$ cat src/rtl/reg_bank_pkg.sv
// reg_bank_pkg: shared types and helpers for the reg_bank_hs register target.
//   state_e     - two-state request/response FSM encoding
//   access_err  - decides whether an accepted access is an error
//   byte_merge  - merges new bytes into an old word under a byte strobe
// byte_merge works on a fixed maximum width (MERGE_W); callers widen their
// operands into it and truncate the result back to their own width.
package reg_bank_pkg;

  typedef enum logic {
    ST_IDLE = 1'b0,
    ST_RESP = 1'b1
  } state_e;

  localparam int unsigned MERGE_W      = 256;
  localparam int unsigned MERGE_STRB_W = MERGE_W / 8;

  // Out-of-range accesses and writes to read-only slots are errors.
  function automatic logic access_err(input logic in_range,
                                      input logic is_wr,
                                      input logic is_ro);
    return !in_range || (is_wr && is_ro);
  endfunction

  function automatic logic [MERGE_W-1:0] byte_merge(
      input logic [MERGE_W-1:0]      old_v,
      input logic [MERGE_W-1:0]      new_v,
      input logic [MERGE_STRB_W-1:0] strb);
    logic [MERGE_W-1:0] r;
    r = old_v;
    for (int b = 0; b < int'(MERGE_STRB_W); b++) begin
      if (strb[b]) r[8*b +: 8] = new_v[8*b +: 8];
    end
    return r;
  endfunction

endpackage

$ cat src/rtl/reg_bank_cell.sv
// reg_bank_cell: one DATA_W read/write register with byte-strobed write.
//   clk, rst  - clock, synchronous active-high reset (loads RESET_VAL)
//   we_i      - write enable for this cell (already qualified by decode)
//   wdata_i   - write data
//   strb_i    - byte enables; bytes with strobe 0 keep their value
//   q_o       - current register value
module reg_bank_cell
  import reg_bank_pkg::*;
#(
  parameter int                DATA_W    = 32,
  parameter logic [DATA_W-1:0] RESET_VAL = '0
) (
  input  logic                  clk,
  input  logic                  rst,
  input  logic                  we_i,
  input  logic [DATA_W-1:0]     wdata_i,
  input  logic [DATA_W/8-1:0]   strb_i,
  output logic [DATA_W-1:0]     q_o
);

  logic [DATA_W-1:0] q_q, q_d;

  always_comb begin
    q_d = q_q;
    if (we_i) begin
      q_d = DATA_W'(byte_merge(MERGE_W'(q_q), MERGE_W'(wdata_i),
                               MERGE_STRB_W'(strb_i)));
    end
  end

  always_ff @(posedge clk) begin
    if (rst) q_q <= RESET_VAL;
    else     q_q <= q_d;
  end

  assign q_o = q_q;

endmodule

$ cat src/rtl/reg_bank_hs.sv
// reg_bank_hs: NUM_REGS-entry register bank behind a valid/ready request
// channel and a backpressurable response channel.
//   clk, rst                  - clock, synchronous active-high reset
//   req_valid/req_ready       - request handshake (req_ready low during rst)
//   req_wr, req_addr          - access type and register offset
//   req_wdata, req_strb       - write data and byte enables
//   hw_status                 - packed status; slice i backs read-only reg i
//   rsp_valid/rsp_ready       - response handshake
//   rsp_rdata, rsp_err        - registered read data / error flag
// Read-only registers (RO_MASK bit set) have no storage; reads return the
// hw_status slice sampled at the accept edge.
module reg_bank_hs
  import reg_bank_pkg::*;
#(
  parameter int                  NUM_REGS  = 8,
  parameter int                  DATA_W    = 32,
  parameter int                  ADDR_W    = 4,
  parameter logic [NUM_REGS-1:0] RO_MASK   = 8'h80,
  parameter logic [DATA_W-1:0]   RESET_VAL = '0
) (
  input  logic                         clk,
  input  logic                         rst,
  input  logic                         req_valid,
  output logic                         req_ready,
  input  logic                         req_wr,
  input  logic [ADDR_W-1:0]            req_addr,
  input  logic [DATA_W-1:0]            req_wdata,
  input  logic [DATA_W/8-1:0]          req_strb,
  input  logic [NUM_REGS*DATA_W-1:0]   hw_status,
  output logic                         rsp_valid,
  input  logic                         rsp_ready,
  output logic [DATA_W-1:0]            rsp_rdata,
  output logic                         rsp_err
);

  state_e            state_q, state_d;
  logic              accept, in_range, ro_hit, err;
  logic [DATA_W-1:0] rd_sel;
  logic [DATA_W-1:0] cell_q [NUM_REGS];
  logic [DATA_W-1:0] rsp_rdata_q, rsp_rdata_d;
  logic              rsp_err_q, rsp_err_d;

  // req_ready is a pure function of state and rst, never of rsp_ready.
  assign req_ready = (state_q == ST_IDLE) && !rst;
  assign rsp_valid = (state_q == ST_RESP);
  assign accept    = req_valid && req_ready;
  assign in_range  = {1'b0, req_addr} < (ADDR_W+1)'(NUM_REGS);

  always_comb begin
    ro_hit = 1'b0;
    rd_sel = '0;
    for (int i = 0; i < NUM_REGS; i++) begin
      if (req_addr == ADDR_W'(i)) begin
        ro_hit = RO_MASK[i];
        rd_sel = RO_MASK[i] ? hw_status[i*DATA_W +: DATA_W] : cell_q[i];
      end
    end
  end

  assign err = access_err(in_range, req_wr, ro_hit);

  for (genvar g = 0; g < NUM_REGS; g++) begin : g_reg
    if (RO_MASK[g]) begin : g_ro
      assign cell_q[g] = '0;
    end else begin : g_rw
      reg_bank_cell #(
        .DATA_W    (DATA_W),
        .RESET_VAL (RESET_VAL)
      ) u_cell (
        .clk     (clk),
        .rst     (rst),
        .we_i    (accept && req_wr && !err && (req_addr == ADDR_W'(g))),
        .wdata_i (req_wdata),
        .strb_i  (req_strb),
        .q_o     (cell_q[g])
      );
    end
  end

  always_comb begin
    state_d = state_q;
    case (state_q)
      ST_IDLE: if (accept)    state_d = ST_RESP;
      ST_RESP: if (rsp_ready) state_d = ST_IDLE;
      default:                state_d = ST_IDLE;
    endcase
  end

  // Response payload is captured only at accept and held until handshake.
  always_comb begin
    rsp_rdata_d = rsp_rdata_q;
    rsp_err_d   = rsp_err_q;
    if (accept) begin
      rsp_err_d   = err;
      rsp_rdata_d = (!req_wr && !err) ? rd_sel : '0;
    end
  end

  always_ff @(posedge clk) begin
    if (rst) begin
      state_q     <= ST_IDLE;
      rsp_rdata_q <= '0;
      rsp_err_q   <= 1'b0;
    end else begin
      state_q     <= state_d;
      rsp_rdata_q <= rsp_rdata_d;
      rsp_err_q   <= rsp_err_d;
    end
  end

  assign rsp_rdata = rsp_rdata_q;
  assign rsp_err   = rsp_err_q;

endmodule

$ cat config.mk
export PLATFORM = asap7
export DESIGN_NAME = reg_bank_hs
export DESIGN_NICKNAME = d
export VERILOG_FILES = /design/src/rtl/reg_bank_pkg.sv /design/src/rtl/reg_bank_cell.sv /design/src/rtl/reg_bank_hs.sv
export SDC_FILE = /design/constraint.sdc
export NUM_CORES = 1
export LEC_CHECK = 0
export ABC_AREA = 1
export BUFFER_PORTS_ARGS = -buffer_cell BUFx3_ASAP7_75t_R
export CORE_ASPECT_RATIO = 1.4
export CORE_MARGIN = 1
export CORE_UTILIZATION = 53
export CORNER = BC
export DETAILED_ROUTE_END_ITERATION = 16
export GPL_TIMING_DRIVEN = 0
export PLACE_DENSITY = 0.8
export SLEW_MARGIN = 20
export SYNTH_ARGS = -nofsm -noshare
export SYNTH_HDL_FRONTEND = slang
export SYNTH_HIERARCHICAL = 1
export SYNTH_MINIMUM_KEEP_SIZE = 0
export SYNTH_SLANG_ARGS = --single-unit
$ cat constraint.sdc
# times in ps, capacitances in fF
create_clock -name clk -period 240 [get_ports clk]
set_clock_uncertainty 5 [all_clocks]
set_input_delay 48 -clock clk [delete_from_list [all_inputs] [get_ports clk]]
set_output_delay 48 -clock clk [all_outputs]
set_load 10 [all_outputs]
==> impl_metrics.ini, run 1 <==
[placement]
dpl_worst_slack_ps = -48.7
place_inst = 2440
place_area_um2 = 285
dp_hpwl_um = 4680
gp_congestion = 0.603
portBuffers = 106

[setup_path]
cp_num_buf_inv = 3
crit_arrival_ps = 279
cp_max_fo = 10
cpMaxStageDelayCell = DFFHQNx1
path_cells = BUFx3 -> AND3x4 -> AND3x2 -> AND3x1 -> BUFx12f -> BUFx12f -> NAND3x1 -> AOI21x1
reg2regPathDepth = 8
cp_common_cell = BUFx12f
start_kind = flop
crit_type = reg2reg
r2r_slack_ps = 6
r2r-start = rsp_valid
crit_required_ps = 285
cp-end-kind = flop
rr_endpoint = g_reg[2].g_rw.u_cell/q_o[14]
max_stage_delay_ps = 43
crit_family = simple AND/OR/NAND/NOR gates

[layout]
mostFrequentLayoutCells = AOI21x1, INVx1, DFFHQNx1
fillers = 2526
antenna_cells = 0
finalNonFillerCells = 2506
multi_input_area_um2 = 134
area_growth_pct = 9.04
stdcell_area_um2 = 295
seqCellArea_um2 = 75.2
fin_nets = 2602
drive_gt1_frac = 0.258
fin_util = 0.585
final_common_cell = AOI21x1

[detailed_routing]
viasPerCell = 6.91
vias = 17300
drt-wirelength-per-cell_um = 2.31
drtIter0Drc = 316
wirelength_um = 5800
first_pass_iters = 4
drtAntennaViolNets = 0
drc = 0

[hold_path]
hp-class = in2reg
min_from = req_wdata[18]
whs_path_depth = 3
worstHoldEndpoint = g_reg[5].g_rw.u_cell/q_o[18]

[clock_network]
cts_buffers = 15
cts_tree = built
cts.path.max_buffers = 3
clockRootBuffer = BUFx8
cts.sinks = 258
clk_transition_reported_paths_ps = 17
cts.htree.levels = 1
clk_latency_ps = 66

[pwr]
vdd_ir_drop_max_mv = 6.73
p_leak_uw = 0.200
p_seq_frac = 0.479
p_sw_frac = 0.270
p_sw_uw = 917
internal-power_uw = 2480
power_density_nw_per_um2 = 11500
comb_power_share = 0.133
clock_power_share = 0.388

[global_routing]
grt_usage = 0.113
globalRoute.totalOverflow = 0
grt_max_degree = 27
grt_pass1_vias = 16200
grt_pass1_wl_um = 8700

[sta]
rsz0062_at_grt = false
slew_headroom = 0.826
finalSetupViolCount = 0
worst_pin_slew_ps = 55.7
finalHoldViolCount = 0
final_max_slew_viol_count = 0
fmax_mhz = 4270
period_needed_ps = 234
fin_ws_ps = 5.85
finalCritPeriodShare = 0.976
fin_hold_ws_ps = 1.67

[die]
die_w_um = 21.1
die_h_um = 28.7
ios = 336
die_area_um2 = 606
initial_core_util = 0.536
core_area_um2 = 504
rows = 98

[synthesis]
yosysWarningCount = 39
synth_top_area_cell = DFFHQNx1
syn_area_um2 = 270
yosysSeqAreaShare = 0.278
syn_inst = 2138
synth-seq-cells = 258
synth_cell_type_count = 26
synth_top_area_share = 0.278
synth.area.top_cells = DFFHQNx1, AOI21x1, NAND3x1, BUFx12f, INVx1
syn_avg_cell_area_um2 = 0.127
postSynth.asyncResetShare = 0
synthesis.nets = 2439
synth-main-ff-cell = DFFHQNx1

[run_status]
status = finished, final reports clean

[flow_run]
max_cap_violations = 0
## worst max-delay path by stage
| stage | startpoint | cells after the start | end |
|---|---|---|---|
| final | rsp_valid | 8 | g_reg[2].g_rw.u_cell/q_o[14] |
| after global routing | rsp_valid | 8 | g_reg[2].g_rw.u_cell/q_o[18] |
| after CTS | rsp_valid | 8 | g_reg[2].g_rw.u_cell/q_o[10] |
| after detailed placement | req_addr[2] | 13 | g_reg[2].g_rw.u_cell/q_o[14] |
| after global placement | req_addr[2] | 13 | g_reg[2].g_rw.u_cell/q_o[20] |
| after floorplan | req_addr[2] | 12 | g_reg[4].g_rw.u_cell/q_o[0] |
## layout make-up
class                           instances  share of cell area
Tap cell                              196              0.0194
Clock inverter                          3             0.00227
Sequential cell                       258               0.255
Timing Repair Buffer                  147              0.0416
Clock buffer                           23              0.0197
Multi-Input combinational cell       1087               0.453
Inverter                              615               0.101
Buffer                                177               0.108
## metrics by stage
stage	TNS, ps	total power, uW
finish	0	3390
global route	0	3450
CTS	0	3390
detailed placement	-8684	2110
global placement	-8595	2110
floorplan	-359	1990
## power groups by stage
stage / Combinational, uW / Clock, uW / Sequential (uW)
2_1_floorplan: 306 / 0 / 1680
3_3_place_gp: 428 / 0 / 1680
3_5_place_dp: 431 / 0 / 1680
4_1_cts: 443 / 1320 / 1630
5_1_grt: 463 / 1360 / 1620
6_report: 452 / 1320 / 1620
## registers in the layout, summed over array words and instances (netlist names)
signal             cells
rsp_err                1
rsp_rdata             32
rsp_valid              1
g.g_rw.u_cell/q_o    224
## worst register-to-register path, delay by kind of cell (launching register included)
kind,cells,stage delay (ps)
simple gates,4,100
buf+inv,3,60
flops,1,43
compound gates,1,9
## kinds of logic (layout without fill, tap and decap cells)
group                  after synthesis  in the layout  synth area share
DFF                                258            258             0.278
buffers and inverters              793            965             0.228
AOI/OAI and AO/OA                  708            708             0.300
and+or+nand+nor                    379            379             0.194
## repair_timing
action	CTS	global route
setup endpoints to repair	1	0
endpoints found under the hold margin	49	21
setup buffers	1	0
gates resized for setup	2	0
hold buffers	23	17
## synth_stat cells, types with 31 or more instances
cell      instances
AO21x1           65
AOI21x1         482
BUFx12f          79
BUFx2            32
DFFHQNx1        258
INVx1           416
INVx2           198
NAND2x1          66
NAND3x1         257
NOR2x1           36
OA21x2           33
OAI21x1          96
OAI22x1          31
## per-layer routing
layer / global-route usage / share of wire / up-vias / wire length, um
M1: - / - / 6961 / -
M2: 0.230 / 0.35 / 9620 / 2010
M3: 0.277 / 0.57 / 647 / 3310
M4: 0.0169 / 0.061 / 82 / 356
M5: 0.0155 / 0.021 / 0 / 120
M6: 0 / 0 / 0 / 0
M7: 0 / 0 / - / 0
Power figures use the tool's default switching activity.
==> run 2: changes to the inputs <==
Settings changed: PLACE_DENSITY 0.8 to 0.77.
==> impl_metrics.ini, run 2 (synthesis results as in run 1) <==
[run_status]
status = finished, final reports clean

[pwr]
internal-power_uw = 2470
p_seq_frac = 0.485
p_sw_uw = 882
p_sw_frac = 0.263
power_density_nw_per_um2 = 11500
clock_power_share = 0.384
p_leak_uw = 0.199
comb_power_share = 0.131
vdd_ir_drop_max_mv = 6.91

[die]
ios = 336
die_h_um = 28.7
initial_core_util = 0.536
die_area_um2 = 606
rows = 98
die_w_um = 21.1
core_area_um2 = 504

[hold_path]
worstHoldEndpoint = rsp_rdata[4]
hp-class = in2reg
min_from = hw_status[228]
whs_path_depth = 4

[detailed_routing]
viasPerCell = 6.83
drtAntennaViolNets = 0
drtIter0Drc = 281
vias = 16900
first_pass_iters = 4
drt-wirelength-per-cell_um = 2.30
drc = 0
wirelength_um = 5710

[clock_network]
cts.path.max_buffers = 3
clk_latency_ps = 65
clockRootBuffer = BUFx8
clk_transition_reported_paths_ps = 23
cts_tree = built
cts_buffers = 15
cts.sinks = 258
cts.htree.levels = 1

[setup_path]
crit_arrival_ps = 277
crit_type = reg2reg
cp_max_fo = 10
max_stage_delay_ps = 43
path_cells = BUFx3 -> AND3x4 -> AND3x2 -> AND3x2 -> BUFx12f -> BUFx12f -> NAND3x1 -> AOI21x1
r2r_slack_ps = 9
start_kind = flop
cp-end-kind = flop
r2r-start = rsp_valid
cpMaxStageDelayCell = DFFHQNx1
crit_required_ps = 286
crit_start = rsp_valid
rr_endpoint = g_reg[2].g_rw.u_cell/q_o[13]
reg2regPathDepth = 8

[layout]
final_common_cell = AOI21x1
fin_nets = 2576
fillers = 2591
area_growth_pct = 8.23
multi_input_area_um2 = 134
largest_reg_flops = 224
stdcell_area_um2 = 293
mostFrequentLayoutCells = AOI21x1, INVx1, DFFHQNx1
antenna_cells = 0
fin_util = 0.580
drive_gt1_frac = 0.251
seqCellArea_um2 = 75.2

[placement]
place_area_um2 = 285
dpl_worst_slack_ps = -49.8
gp_congestion = 0.597
portBuffers = 106
dp_hpwl_um = 4630

[sta]
worst_pin_slew_ps = 54.5
finalSetupViolCount = 0
fmax_mhz = 4340
slew_headroom = 0.830
period_needed_ps = 231
fin_ws_ps = 9.46
finalCritPeriodShare = 0.961
final_max_slew_viol_count = 0
fin_hold_ws_ps = 0.438
rsz0062_at_grt = false
finalHoldViolCount = 0

[flow_run]
max_cap_violations = 0

[global_routing]
grt_pass1_wl_um = 8640
grt_usage = 0.113
globalRoute.totalOverflow = 0
busiest_layer = M3
grt_max_degree = 25
grtUsagem2 = 0.231
grt_pass1_vias = 16000
grt_util_m4 = 0.0193
m3_usage = 0.272
==> run 2: worst max path at each step <==
stage	endpoint	slack (ps)
after floorplan	g_reg[4].g_rw.u_cell/q_o[0]	-3
after global placement	g_reg[2].g_rw.u_cell/q_o[19]	-49
after detailed placement	g_reg[2].g_rw.u_cell/q_o[19]	-50
after CTS	req_ready	3
after global routing	g_reg[4].g_rw.u_cell/q_o[19]	1
final	g_reg[2].g_rw.u_cell/q_o[13]	9
==> run 2: what timing repair did <==
action                     CTS  global route
setup endpoints to repair    1             6
hold buffers                 3            11
hold endpoints to repair    23            19
setup buffers                1             0
gates resized for setup      3             3
==> run 2: stage by stage <==
step / total power [uW] / TNS [ps] / instances
floorplan: 1990 / -359 / 2138
finish: 3350 / 0 / 2479
global placement: 2110 / -8590 / 2440
CTS: 3360 / 0 / 2469
detailed placement: 2110 / -8768 / 2440
global route: 3410 / 0 / 2479
==> run 2: final cells by class <==
class                      instances  area share
tap                              196      0.0195
timing repair buffer             121      0.0355
clock buffer                      23      0.0203
clock inverter                     2    0.000598
buffer                           177       0.108
sequential                       258       0.257
inverter                         615       0.102
multi-input combinational       1087       0.457
==> run 2: worst max-delay path, delay by kind of cell, from the launching register on <==
kind | cells | cell delay, ps
AO/OA/AOI/OAI | 1 | 9
buffers and inverters | 3 | 54
flip-flops | 1 | 43
AND/OR/NAND/NOR | 4 | 95
==> run 2: power by group through the flow <==
stage	sequential (uW)	clock (uW)	combinational (uW)
global route	1620	1340	451
global placement	1680	0	428
floorplan	1680	0	306
finish	1620	1290	440
detailed placement	1680	0	431
CTS	1630	1300	436
==> run 2: routing by layer <==
metal | vias up | wire, um
M4 | 80 | 339
M7 | - | 0
M6 | 0 | 0
M3 | 570 | 3230
M5 | 0 | 108
M1 | 6908 | -
M2 | 9380 | 2040
==> run 3: changes to the inputs <==
Settings changed: CELL_PAD_IN_SITES_DETAIL_PLACEMENT from default to 1, CELL_PAD_IN_SITES_GLOBAL_PLACEMENT from default to 1, CORE_UTILIZATION 53 to 41, CTS_CLUSTER_DIAMETER from default to 20, PLACE_DENSITY 0.77 to 0.76.
Clock period 240 ps to 200 ps, I/O delays scaled along.
==> impl_metrics.ini, run 3 (synthesis results as in run 1) <==
[die]
initial_core_util = 0.413
die_w_um = 23.7
die_h_um = 32.4
core_area_um2 = 655
ios = 336
die_area_um2 = 768
rows = 112

[clock_network]
clk_latency_ps = 66
cts.path.max_buffers = 3
clk_transition_reported_paths_ps = 16
cts_buffers = 15
cts.sinks = 258
cts_tree = built
clockRootBuffer = BUFx8
cts.htree.levels = 1

[global_routing]
globalRoute.totalOverflow = 0
grt_pass1_wl_um = 9930
grt_pass1_vias = 17500
grt_max_degree = 24
grt_usage = 0.106

[placement]
dp_hpwl_um = 5330
gp_congestion = 0.566
portBuffers = 106

[pwr]
p_leak_uw = 0.227
power_density_nw_per_um2 = 12600
vdd_ir_drop_max_mv = 10.5

[layout]
mostFrequentLayoutCells = AOI21x1, INVx1, DFFHQNx1
multi_input_area_um2 = 144
seqCellArea_um2 = 75.2
largest_reg_flops = 224
final_common_cell = AOI21x1
fillers = 4192
antenna_cells = 0
area_growth_pct = 18.7
fin_nets = 2719
drive_gt1_frac = 0.326

[sta]
slew_headroom = 0.810
finalCritPeriodShare = 1.06
worst_pin_slew_ps = 60.7
final_max_slew_viol_count = 0
finalHoldViolCount = 0
period_needed_ps = 212
rsz0062_at_grt = true
tns_ps = -327
fin_ws_ps = -11.9
finalSetupViolCount = 94
fin_hold_ws_ps = 3.81
fmax_mhz = 4720

[setup_path]
cpMaxStageDelayCell = DFFHQNx1
reg2regPathDepth = 9
path_cells = AND3x4 -> AND3x4 -> BUFx3 -> AND2x4 -> BUFx12f -> BUFx6f -> BUFx12f -> NAND3x1 -> AOI21x1
r2r-start = rsp_valid
crit_family = simple AND/OR/NAND/NOR gates
cp_max_fo = 10
r2r_slack_ps = -12
max_stage_delay_ps = 44
cp_num_buf_inv = 4
crit_required_ps = 249
crit_type = reg2reg
start_kind = flop
crit_arrival_ps = 261
cp-end-kind = flop
rr_endpoint = g_reg[6].g_rw.u_cell/q_o[26]

[hold_path]
whs_path_depth = 4
worstHoldEndpoint = g_reg[2].g_rw.u_cell/q_o[24]
min_from = req_wdata[24]
hp-class = in2reg

[detailed_routing]
drtAntennaViolNets = 0
vias = 18100
viasPerCell = 6.84
wl_m2_um = 2540
drtIter0Drc = 158
drt-wirelength-per-cell_um = 2.66
m3RoutedLength_um = 4020
drc = 0
wirelength_um = 7040
first_pass_iters = 4
wl_m4_um = 340

[run_status]
status = finished, violations left
violations = setup timing

[flow_run]
max_cap_violations = 0
run 3: per-layer routing:
| layer | global-route usage | vias up | share of wire |
|---|---|---|---|
| M1 | - | 7125 | - |
| M2 | 0.211 | 10400 | 0.36 |
| M3 | 0.261 | 523 | 0.57 |
| M4 | 0.0153 | 79 | 0.048 |
| M5 | 0.0144 | 0 | 0.019 |
| M6 | 0 | 0 | 0 |
| M7 | 0 | - | 0 |
run 3: worst register-to-register path, stage delays in order (launching register included):
cell	delay, ps
DFFHQNx1	44
AND3x4	26
AND3x4	26
BUFx3	17
AND2x4	16
BUFx12f	15
BUFx6f	13
BUFx12f	15
NAND3x1	12
AOI21x1	10
run 3: timing repair:
action | in CTS | in global routing
hold endpoints to repair | 256 | 0
setup buffers | 17 | 16
pin swaps | 17 | 114
endpoints found under the setup margin | 190 | 251
hold buffers | 87 | 0
resized for setup | 60 | 138
gates cloned | 15 | 25
run 3: stage by stage:
stage	std cells	setup WS [ps]	power [uW]	util	instance area, um2
floorplan	2138	-21.2	2390	-	273
global placement	2468	-69.3	2550	0.441	289
detailed placement	2468	-69.9	2550	0.441	289
CTS	2607	-6.51	4010	0.468	306
global route	2647	-17.9	4110	0.490	321
finish	2647	-11.9	4030	0.490	321
run 3: how the worst max path moves through the flow:
stage / start / slack (ps) / to / depth (start not counted)
finish: rsp_valid / -12 / g_reg[6].g_rw.u_cell/q_o[26] / 9
global route: rsp_valid / -18 / g_reg[6].g_rw.u_cell/q_o[24] / 9
CTS: rsp_valid / -7 / g_reg[1].g_rw.u_cell/q_o[18] / 8
detailed placement: req_addr[2] / -70 / g_reg[2].g_rw.u_cell/q_o[16] / 13
global placement: req_addr[2] / -69 / g_reg[2].g_rw.u_cell/q_o[13] / 13
floorplan: req_addr[2] / -21 / g_reg[5].g_rw.u_cell/q_o[0] / 12
run 3: final cells by class:
class | instances | area share
Buffer | 175 | 0.0979
Clock buffer | 21 | 0.0164
Clock inverter | 1 | 0.000454
Inverter | 615 | 0.0932
Multi-Input combinational cell | 1087 | 0.450
Sequential cell | 258 | 0.234
Tap cell | 224 | 0.0203
Timing Repair Buffer | 266 | 0.0879
run 3: power by group:
group | internal (uW) | switching (uW)
combinational | 223 | 404
clock | 733 | 722
sequential | 1950 | 2.91
